<file path="config.mk">
export PLATFORM = ihp-sg13g2
export DESIGN_NAME = booth_seq_mult_hilo
export DESIGN_NICKNAME = d
export VERILOG_FILES = /design/src/rtl/booth_seq_mult_hilo.sv
export SDC_FILE = /design/constraint.sdc
export NUM_CORES = 1
export LEC_CHECK = 0
export BUFFER_PORTS_ARGS = -buffer_cell sg13g2_buf_2
export CELL_PAD_IN_SITES_DETAIL_PLACEMENT = 0
export CELL_PAD_IN_SITES_GLOBAL_PLACEMENT = 1
export CORE_MARGIN = 22
export CORE_UTILIZATION = 35
export DETAILED_ROUTE_END_ITERATION = 6
export PLACE_DENSITY_LB_ADDON = 0.1
export SLEW_MARGIN = 40
export SYNTH_ARGS = -nofsm -noshare
export SYNTH_HDL_FRONTEND = slang
export SYNTH_SLANG_ARGS = --single-unit
export TNS_END_PERCENT = 50
</file>
<file path="constraint.sdc">
create_clock -name clock -period 5.5 [get_ports clock]
set_input_delay 1.1 -clock clock [delete_from_list [all_inputs] [get_ports clock]]
set_output_delay 1.1 -clock clock [all_outputs]
set_load 0.02 [all_outputs]
</file>
<file path="src/rtl/booth_seq_mult_hilo.sv">
// Sequential signed radix-2 Booth multiplier, one step per clock, HI/LO result.
// Ports: clock, clear (sync, active-low), start, a, b -> busy, done, hi_out, lo_out.
module booth_seq_mult_hilo #(
  parameter int WIDTH = 32
) (
  input  logic             clock,
  input  logic             clear,
  input  logic             start,
  input  logic [WIDTH-1:0] a,
  input  logic [WIDTH-1:0] b,
  output logic             busy,
  output logic             done,
  output logic [WIDTH-1:0] hi_out,
  output logic [WIDTH-1:0] lo_out
);

  localparam int CW = $clog2(WIDTH + 1);

  typedef enum logic [1:0] {
    IDLE = 2'd0,
    RUN  = 2'd1,
    DONE = 2'd2
  } state_t;

  state_t state, state_nxt;

  logic [WIDTH:0]   m_q;
  logic [WIDTH:0]   acc_q;
  logic [WIDTH:0]   sum;
  logic [WIDTH:0]   acc_nxt;
  logic [WIDTH-1:0] q_q;
  logic [WIDTH-1:0] q_nxt;
  logic             qm1_q;
  logic             qm1_nxt;
  logic [CW-1:0]    cnt_q;
  logic             last;

  assign last = (cnt_q == CW'(1));

  // One Booth step: add/sub M, then arithmetic shift of {A,Q,q_m1}.
  always_comb begin
    sum = acc_q;
    unique case ({q_q[0], qm1_q})
      2'b01:   sum = acc_q + m_q;
      2'b10:   sum = acc_q - m_q;
      default: sum = acc_q;
    endcase
    acc_nxt = {sum[WIDTH], sum[WIDTH:1]};
    q_nxt   = {sum[0], q_q[WIDTH-1:1]};
    qm1_nxt = q_q[0];
  end

  always_ff @(posedge clock) begin
    if (!clear) state <= IDLE;
    else        state <= state_nxt;
  end

  always_comb begin
    state_nxt = state;
    unique case (state)
      IDLE:    if (start) state_nxt = RUN;
      RUN:     if (last)  state_nxt = DONE;
      DONE:    state_nxt = IDLE;
      default: state_nxt = IDLE;
    endcase
  end

  always_comb begin
    busy = (state != IDLE);
    done = (state == DONE);
  end

  always_ff @(posedge clock) begin
    if (!clear) begin
      m_q    <= '0;
      acc_q  <= '0;
      q_q    <= '0;
      qm1_q  <= 1'b0;
      cnt_q  <= '0;
      hi_out <= '0;
      lo_out <= '0;
    end else begin
      unique case (state)
        IDLE: begin
          if (start) begin
            m_q   <= {a[WIDTH-1], a};
            acc_q <= '0;
            q_q   <= b;
            qm1_q <= 1'b0;
            cnt_q <= CW'(WIDTH);
          end
        end
        RUN: begin
          acc_q <= acc_nxt;
          q_q   <= q_nxt;
          qm1_q <= qm1_nxt;
          cnt_q <= cnt_q - 1'b1;
          if (last) begin
            hi_out <= acc_nxt[WIDTH-1:0];
            lo_out <= q_nxt;
          end
        end
        default: ;
      endcase
    end
  end

endmodule
</file>
==> results of run 1 <==
-- where the power goes --
group,internal (mW),switching (mW)
Combinational,0.221,0.340
Clock,0.869,0.431
Sequential,1.74,0.0375
-- layout make-up --
type,instances,area share
clock buffer,49,0.0618
clock inverter,9,0.00201
inverter,65,0.0145
multi-input combinational,1106,0.444
sequential,169,0.340
tie,169,0.0504
timing repair buffer,260,0.0874
-- state kept, by name, indices dropped and copies added, names as in the netlist --
signal / count
cnt_q: 6
lo_out: 32
qm1_q: 1
state: 2
m_q: 32
acc_q: 32
q_q: 32
hi_out: 32
-- final timing paths --
check / end / slack (ns) / from
hold / removal: lo_out[5]$_SDFFE_PN0P_ / 0.29 / lo_out[5]$_SDFFE_PN0P_
setup reg to reg: acc_q[30]$_SDFFE_PN0P_ / 1.41 / m_q[1]$_SDFFE_PN0P_
setup / recovery: acc_q[30]$_SDFFE_PN0P_ / 1.41 / m_q[1]$_SDFFE_PN0P_
hold reg to reg: lo_out[5]$_SDFFE_PN0P_ / 0.29 / lo_out[5]$_SDFFE_PN0P_
-- critical path: stages (launching register included) --
cell      delay (ns)
dfrbpq_1        0.17
buf_1           0.13
or4_1           0.36
nor4_2          0.25
nand4_1         0.41
nor3_1          0.32
nor2b_1         0.19
nor2_1          0.05
xnor2_1         0.29
nand3b_1        0.17
a221oi_1        0.17
nor2b_1         0.06
a221oi_1        0.17
o21ai_1         0.12
nand3_1         0.06
o21ai_1         0.08
or2_1           0.13
a21oi_2         0.07
o21ai_1         0.12
a21oi_2         0.12
xnor2_1         0.15
a21oi_2         0.08
nand2b_2        0.13
a22oi_1         0.10
nor2_2          0.04
-- routing by layer --
| metal | vias to the layer above | share of wire |
|---|---|---|
| Metal2 | 4699 | 0.51 |
| Metal1 | 5592 | - |
| Metal5 | - | 0.00015 |
| Metal4 | 6 | 0.012 |
| Metal3 | 123 | 0.48 |
-- per-stage QoR --
stage | std cells | worst slack (ns) | utilization | area (sq um)
5_1_grt | 1827 | 1.00 | 0.423 | 24300
2_1_floorplan | 1638 | 2.32 | - | 21700
3_5_place_dp | 1769 | 1.41 | 0.396 | 22800
3_3_place_gp | 1769 | 1.40 | 0.396 | 22800
4_1_cts | 1827 | 1.42 | 0.423 | 24300
6_report | 1827 | 1.41 | 0.423 | 24300
-- Yosys cell counts --
cell      number  area, sq um
and2_1        51          463
nand3b_1       8          102
nand2_1      153         1110
nor2b_2        1         12.7
nor2_1       163         1180
dfrbpq_1     169         8280
nor4_2         3         65.3
xor2_1        18          261
a21oi_1      128         1160
inv_1         65          354
nor2b_1       21          191
a21o_1        10          127
buf_4          7          102
nand2_2        3         32.7
and3_1         6         76.2
xnor2_1       80         1160
a221oi_1      23          334
a22oi_1       46          499
nor4_1         6         65.3
nand4_1        9         98.0
tiehi          1         7.26
nor3_1        29          263
or4_1          3         43.5
and4_1         1         14.5
a21oi_2       10          145
or2_1         46          417
nor2_2         1         10.9
o21ai_1      165         1500
buf_8          2         47.2
buf_2          9         81.6
nand2b_2       1         14.5
buf_1        111          806
or3_1          5         63.5
nand3_1       37          336
nand2b_1      43          390
mux2_1        36          653
-- cell families after synthesis --
kind of cell           count (synthesis)  share of synthesized area
AO/OA/AOI/OAI                        382                      0.184
XOR/XNOR                              98                     0.0695
buffers and inverters                194                     0.0679
flip-flops                           169                      0.405
multiplexers                          36                     0.0319
other                                  1                   0.000355
AND/OR/NAND/NOR                      590                      0.242
-- cells in the final DEF (no fill, tap or decap), types with 10 or more instances in the layout --
cell	netlist	final
a221oi_1	23	23
xor2_1	18	18
mux2_1	36	36
buf_8	2	33
tiehi	1	169
buf_2	9	132
nor3_1	29	29
a21o_1	10	10
nor2b_1	21	21
o21ai_1	165	165
buf_16	0	16
nor2_1	163	163
a21oi_2	10	10
nand3_1	37	37
or2_1	46	46
nand2b_1	43	43
a21oi_1	128	128
dfrbpq_1	169	169
xnor2_1	80	80
nand2_1	153	153
a22oi_1	46	46
buf_1	111	128
and2_1	51	51
inv_1	65	74
==> impl_metrics.ini, run 1 <==
[outcome]
outcome = complete, but fails checks
violations = fanout limit

[grt]
grt_max_degree = 17
antenna_found_initial = 0
grt.busiest_layer = Metal2
grt_pass1_wl_um = 72800
grtUsagemetal2 = 0.175
metal3_usage = 0.134
grt.overflow.total = 0
grt_pass1_vias = 11196
grt.metal4_usage = 0
grt_use_total = 0.0762

[sta]
fmax_ghz = 0.245
skew_ns = 0.0148
finalHoldViolations = 0
final_max_slew_viol_count = 0
drv_fanout = 1
fin_setup_tns_ns = 0
period_share = 0.743
hold_slack_ns = 0.290
setup_viol = 0
period_minus_slack_ns = 4.09
rsz0062_at_grt = no
worstMarginPinSlew_ns = 0.481
relSlewSlack = 0.808

[clock_network]
cts_max_level = 5
cts_buffer_depth = 3
clock-sinks = 169
cts_buffers = 49
clkLatencyLatePin_ns = 0.39
root_buffer = buf_8
clk_pin_slew_worst_paths_ns = 0.03
cts_tree = built
cts_setup_buffers = 0
cts-hold-fix-buffers = 0
ctsResizeCount = 0

[synthesis]
synth.ff_latch_count = 169
synthCells = 1470
yosysWarnings = 1
ys_types = 36
ys_seq_area_frac = 0.405
syn_area_sq_um = 20500
postSynthAreaPerCell_sq_um = 13.9

[run]
max_cap_violations = 0

[final_layout]
diodes = 0
nNetsFinal = 1887
area_growth_pct = 18.9
area.sequential_sq_um = 8280
fill_cells = 3719
drive_above_1_share = 0.109
multiInputGateArea_sq_um = 10800

[power]
p_leak_nw = 2160
power_mw = 3.64
ir_drop_mv = 3.97
cellPowerDensity_nw_per_um2 = 149

[detailed_routing]
drt-metal2-wl_um = 23900
drt_pre_antenna_iters = 5
drc = 0
vias = 10420
routed_wl_um = 47000
wl_metal3_um = 22600
ant_nets = 0
vias_per_cell = 5.70
drt_iter0_drc = 432
wl_per_cell_um = 25.7
wl_metal4_um = 562

[critical_path]
worst-path-max-fanout = 8
criticalPathCategory = flop to flop
start_kind = flop
reg2regPathDepth = 24
required_ns = 5.76
cp-end-kind = flop
worst-endpoint-arrival_ns = 4.35

[min_path]
hold_depth = 2
hold_class = flop to flop

[floorplan]
die_w_um = 286
initial_core_util = 0.356
die_area_sq_um = 81700
design.core.area_sq_um = 57500
die_h_um = 286
nWellTaps = 0
num_io_pins = 133
num_rows = 63

[placement]
place_congestion = 0.519
port_buffers = 132
hpwl_um = 37500
Power figures use the tool's default switching activity.
==> run 2: changes to the inputs <==
==> constraint.sdc (replaced) <==
create_clock -name clock -period 3.65 [get_ports clock]
set_input_delay 0.73 -clock clock [delete_from_list [all_inputs] [get_ports clock]]
set_output_delay 0.73 -clock clock [all_outputs]
set_load 0.02 [all_outputs]
==> run 2 against run 1 <==
The run still ends with fanout limit unresolved. Flip-flop and latch count is the same. Combinational power grew 69%. Die area unchanged. Design area is 4.5% higher. Critical path depth is 2 higher. Core utilization grew 1.9 points. Worst setup slack got worse by 1.2 ns. Largest power group unchanged.
==> impl_metrics.ini, run 2 (synthesized netlist as in run 1, its figures left out) <==
[detailed_routing]
drt_iter0_drc = 499
drc = 0
drt_pre_antenna_iters = 4
routed_wl_um = 47800
vias = 10805
wl_per_cell_um = 24.6
vias_per_cell = 5.57
ant_nets = 0

[critical_path]
setup.worst_path.start = m_q[1]$_SDFFE_PN0P_
path_buf_inv = 2
crit_end = hi_out[28]$_SDFFE_PN0P_
r2r_end = hi_out[28]$_SDFFE_PN0P_
rrSetupSlack_ns = 0.21
worst-path-stages = 26
cp_top_family = compound AO/OA/AOI/OAI gates
criticalPathCategory = flop to flop
cp-end-kind = flop
required_ns = 3.91
critPathMostFrequentCell = o21ai_1
worst-path-max-fanout = 6
reg2regPathDepth = 26
slowest_delay_ns = 0.29
crit_slowest_cell = or4_1
r2r_start = m_q[1]$_SDFFE_PN0P_
start_kind = flop
worst-endpoint-arrival_ns = 3.70

[clock_network]
clkLatencyLatePin_ns = 0.39
clk_pin_slew_worst_paths_ns = 0.03
cts-hold-fix-buffers = 0
root_buffer = buf_8
cts_buffer_depth = 3
clock-sinks = 169
cts_tree = built
cts_max_level = 5
cts_buffers = 49

[power]
power.internal_mw = 4.34
cellPowerDensity_nw_per_um2 = 220
pwr-share-comb = 0.170
power_mw = 5.58
ir_drop_mv = 5.22
swShare = 0.223
power_frac_clock = 0.351
p_sw_mw = 1.24
seq_power_share = 0.479
p_leak_nw = 2100

[sta]
drv_fanout = 1
period_minus_slack_ns = 3.44
setup_viol = 0
relSlewSlack = 0.812
worstMarginPinSlew_ns = 0.471
hold_slack_ns = 0.292
rsz0062_at_grt = yes
fmax_ghz = 0.291
final_max_slew_viol_count = 0
finalHoldViolations = 0
period_share = 0.943
skew_ns = 0.0137

[outcome]
outcome = complete, but fails checks
violations = fanout limit

[floorplan]
nWellTaps = 0
design.core.area_sq_um = 57500
die_w_um = 286
die_h_um = 286
die_area_sq_um = 81700
num_io_pins = 133
num_rows = 63
initial_core_util = 0.356

[final_layout]
nNetsFinal = 1999
fill_cells = 3684
final_common_cell = buf_1
area_growth_pct = 24.2
diodes = 0
drive_above_1_share = 0.129
final_cell_mix = 211 x buf_1, 169 x tiehi, 165 x o21ai_1, 165 x dfrbpq_1, 160 x nor2_1

[placement]
port_buffers = 132
hpwl_um = 37600
place_congestion = 0.520

[grt]
grt_use_total = 0.0773
grt_pass1_wl_um = 74200
grt_pass1_vias = 11507
grt_max_degree = 17
antenna_found_initial = 0
grt.overflow.total = 0

[run]
max_cap_violations = 0

[min_path]
hold_class = flop to flop
==> run 2: what timing repair did <==
| action | 4_1_cts | 5_1_grt |
|---|---|---|
| hold endpoints to repair | 0 | 0 |
| setup buffers | 0 | 39 |
| setup endpoints to repair | 1 | 14 |
| gates cloned | 0 | 0 |
| resized for setup | 1 | 27 |
| pin swaps | 0 | 39 |
==> run 2: worst min-delay path by stage <==
stage / to / slack (ns) / cells after the start / startpoint
after CTS: lo_out[27]$_SDFFE_PN0P_ / 0.30 / 2 / lo_out[27]$_SDFFE_PN0P_
final: lo_out[6]$_SDFFE_PN0P_ / 0.29 / 2 / lo_out[6]$_SDFFE_PN0P_
after global routing: lo_out[6]$_SDFFE_PN0P_ / 0.31 / 2 / lo_out[6]$_SDFFE_PN0P_
after global placement: lo_out[30]$_SDFFE_PN0P_ / 0.28 / 2 / lo_out[30]$_SDFFE_PN0P_
after detailed placement: lo_out[10]$_SDFFE_PN0P_ / 0.29 / 2 / lo_out[10]$_SDFFE_PN0P_
after floorplan: q_q[31]$_SDFFE_PN0P_ / 0.28 / 2 / q_q[31]$_SDFFE_PN0P_
==> run 2: area by class of cell <==
cell class,count,area [sq um],share of cell area
clock buffers,49,1500,0.0592
clock inverters,9,49.0,0.00193
inverters,65,354,0.0139
flip-flops and latches,169,8290,0.326
repair buffers,372,3120,0.123
tie cells,169,1230,0.0482
multi-input cells,1106,10900,0.428
==> run 2: tightest hold or removal path, cell delays in order (launching register included) <==
cell      delay [ns]
dfrbpq_1        0.17
nand2_1         0.03
a21oi_1         0.05
==> run 2: routing by layer <==
metal / GRT usage / vias up / wire length (um)
Metal1: - / 5824 / -
Metal2: 0.178 / 4850 / 24600
Metal3: 0.134 / 131 / 22500
Metal4: 0.000797 / 0 / 714
Metal5: 0 / - / 0
==> run 2: power by group through the flow <==
stage          Combinational (mW)  Clock, mW  Sequential [mW]
3_5_place_dp                0.903          0             2.70
4_1_cts                     0.910       2.01             2.67
2_1_floorplan               0.649          0             2.67
6_report                    0.947       1.96             2.67
3_3_place_gp                0.904          0             2.69
5_1_grt                      1.06       2.10             2.68
==> run 2: metrics by stage <==
step                setup WS [ns]  std cells  instance area, sq um  TNS [ns]  utilization
CTS                         0.116       1900                 25000         0        0.434
floorplan                   0.466       1638                 21700         0            -
global route              -0.0969       1939                 25400    -0.419        0.442
detailed placement         0.0291       1842                 23400         0        0.407
finish                      0.208       1939                 25400         0        0.442
global placement            0.121       1842                 23400         0        0.407
==> run 3: changes to the inputs <==
--- a/config.mk
+++ b/config.mk
@@ -8,7 +8,8 @@
 export BUFFER_PORTS_ARGS = -buffer_cell sg13g2_buf_2
 export CELL_PAD_IN_SITES_DETAIL_PLACEMENT = 0
 export CELL_PAD_IN_SITES_GLOBAL_PLACEMENT = 1
-export CORE_MARGIN = 22
+export CORE_ASPECT_RATIO = 1.2
+export CORE_MARGIN = 30
 export CORE_UTILIZATION = 35
 export DETAILED_ROUTE_END_ITERATION = 6
 export PLACE_DENSITY_LB_ADDON = 0.1
==> run 3 against run 2 <==
Sequential share of layout area up 0.29 points. Critical path type unchanged. The run still ends with fanout limit unresolved. Sequential power about the same. Wire length up 1.4%. Register-to-register slack worse by 0.02 ns. Via count down 1.5%. Worst setup slack worse by 0.017 ns. Fmax down 0.49%. Largest cell class unchanged.
==> impl_metrics.ini, run 3 (synthesized netlist as in run 1, its figures left out) <==
[detailed_routing]
drt_pre_antenna_iters = 4
drt-metal2-wl_um = 25200
wl_metal4_um = 566
routed_wl_um = 48400
wl_metal3_um = 22700
vias_per_cell = 5.56
wl_per_cell_um = 25.3
vias = 10648
drt_iter0_drc = 383
drc = 0
ant_nets = 0

[critical_path]
crit_slowest_cell = a221oi_1
cp-end-kind = flop
worst-endpoint-arrival_ns = 3.71
critPathMostFrequentCell = o21ai_1
path_buf_inv = 6
worst-path-max-fanout = 6
r2r_start = m_q[2]$_SDFFE_PN0P_
setup.worst_path.start = m_q[2]$_SDFFE_PN0P_
required_ns = 3.90
cp_top_family = compound AO/OA/AOI/OAI gates
criticalPathCategory = flop to flop
slowest_delay_ns = 0.24
start_kind = flop

[clock_network]
cts_buffer_depth = 3
cts_tree = built
cts_buffers = 49
clock-sinks = 169
clkLatencyLatePin_ns = 0.39
root_buffer = buf_8
cts-hold-fix-buffers = 0
cts_max_level = 5
clk_pin_slew_worst_paths_ns = 0.03

[min_path]
hold_class = flop to flop
worst_hold_startpoint = lo_out[7]$_SDFFE_PN0P_

[floorplan]
initial_core_util = 0.351
die_h_um = 325
nWellTaps = 0
die_w_um = 281
num_rows = 70
design.core.area_sq_um = 58300
die_area_sq_um = 91200
num_io_pins = 133

[power]
ir_drop_mv = 7.47
p_leak_nw = 2140
swShare = 0.222
cellPowerDensity_nw_per_um2 = 221
power_frac_clock = 0.353
power_mw = 5.56
pwr-share-comb = 0.166
seq_power_share = 0.481
power.internal_mw = 4.32
p_sw_mw = 1.24

[grt]
grt.overflow.total = 0
grt_pass1_wl_um = 74100
grt_max_degree = 17
grt_use_total = 0.0695
grt_pass1_vias = 11239
antenna_found_initial = 0

[outcome]
outcome = complete, but fails checks
violations = fanout limit

[sta]
final_max_slew_viol_count = 0
period_share = 0.948
fmax_ghz = 0.289
rsz0062_at_grt = yes
fin_setup_tns_ns = 0
finalHoldViolations = 0
setup_viol = 0
relSlewSlack = 0.784
worstMarginPinSlew_ns = 0.541
drv_fanout = 1
period_minus_slack_ns = 3.46
fin_ws_ns = 0.191
skew_ns = 0.0105

[final_layout]
diodes = 0
area_growth_pct = 23.2
drive_above_1_share = 0.131
final_common_cell = buf_1
final_cell_mix = 189 x buf_1, 169 x tiehi, 165 x o21ai_1
nNetsFinal = 1974

[placement]
place_ws_ns = -0.00847
port_buffers = 132
place_congestion = 0.510
hpwl_um = 38400

[run]
max_cap_violations = 0
## run 3: worst reg2reg max path, delay by kind of cell, from the launching register on
family | cells | stage delay [ns]
AO/OA/AOI/OAI | 11 | 1.26
XOR/XNOR | 2 | 0.21
buffers and inverters | 6 | 0.63
flip-flops | 1 | 0.19
AND/OR/NAND/NOR | 10 | 1.04
## run 3: layout make-up
| class | count | area [sq um] |
|---|---|---|
| Fill cell | 3843 | 33100 |
| Multi-Input combinational cell | 1106 | 10900 |
| Sequential cell | 169 | 8290 |
| Timing Repair Buffer | 347 | 2900 |
| Clock buffer | 49 | 1500 |
| Tie cell | 169 | 1230 |
| Inverter | 65 | 354 |
| Clock inverter | 9 | 49.0 |
## run 3: power groups by stage
stage	clock network [mW]	logic, mW	registers [mW]
finish	1.96	0.923	2.68
global placement	0	0.881	2.70
detailed placement	0	0.879	2.70
global route	2.08	1.03	2.69
CTS	2.00	0.886	2.68
floorplan	0	0.649	2.67
## run 3: through the flow
step | cells | hold WS, ns | area (sq um) | utilization
floorplan | 1638 | 0.281 | 21700 | -
global placement | 1823 | 0.285 | 23200 | 0.398
detailed placement | 1823 | 0.288 | 23200 | 0.398
CTS | 1881 | 0.296 | 24800 | 0.425
global route | 1914 | 0.317 | 25200 | 0.432
finish | 1914 | 0.291 | 25200 | 0.432
## run 3: final timing paths
| check | to | slack (ns) | depth (start not counted) |
|---|---|---|---|
| max | hi_out[29]$_SDFFE_PN0P_ | 0.19 | 29 |
| min | lo_out[7]$_SDFFE_PN0P_ | 0.29 | 2 |
| max reg2reg | hi_out[29]$_SDFFE_PN0P_ | 0.19 | 29 |
| min reg2reg | lo_out[7]$_SDFFE_PN0P_ | 0.29 | 2 |
## run 3: metal layers
| metal | share of wire | global-route usage | vias to the layer above |
|---|---|---|---|
| Metal1 | - | - | 5766 |
| Metal2 | 0.52 | 0.163 | 4781 |
| Metal3 | 0.47 | 0.119 | 99 |
| Metal4 | 0.012 | 0 | 2 |
| Metal5 | 0.00019 | 0 | - |
## run 3: repair_timing
action / CTS / global route
gates resized for setup: 1 / 39
setup buffers: 0 / 35
setup endpoints to repair: 2 / 13
pin swaps: 0 / 48
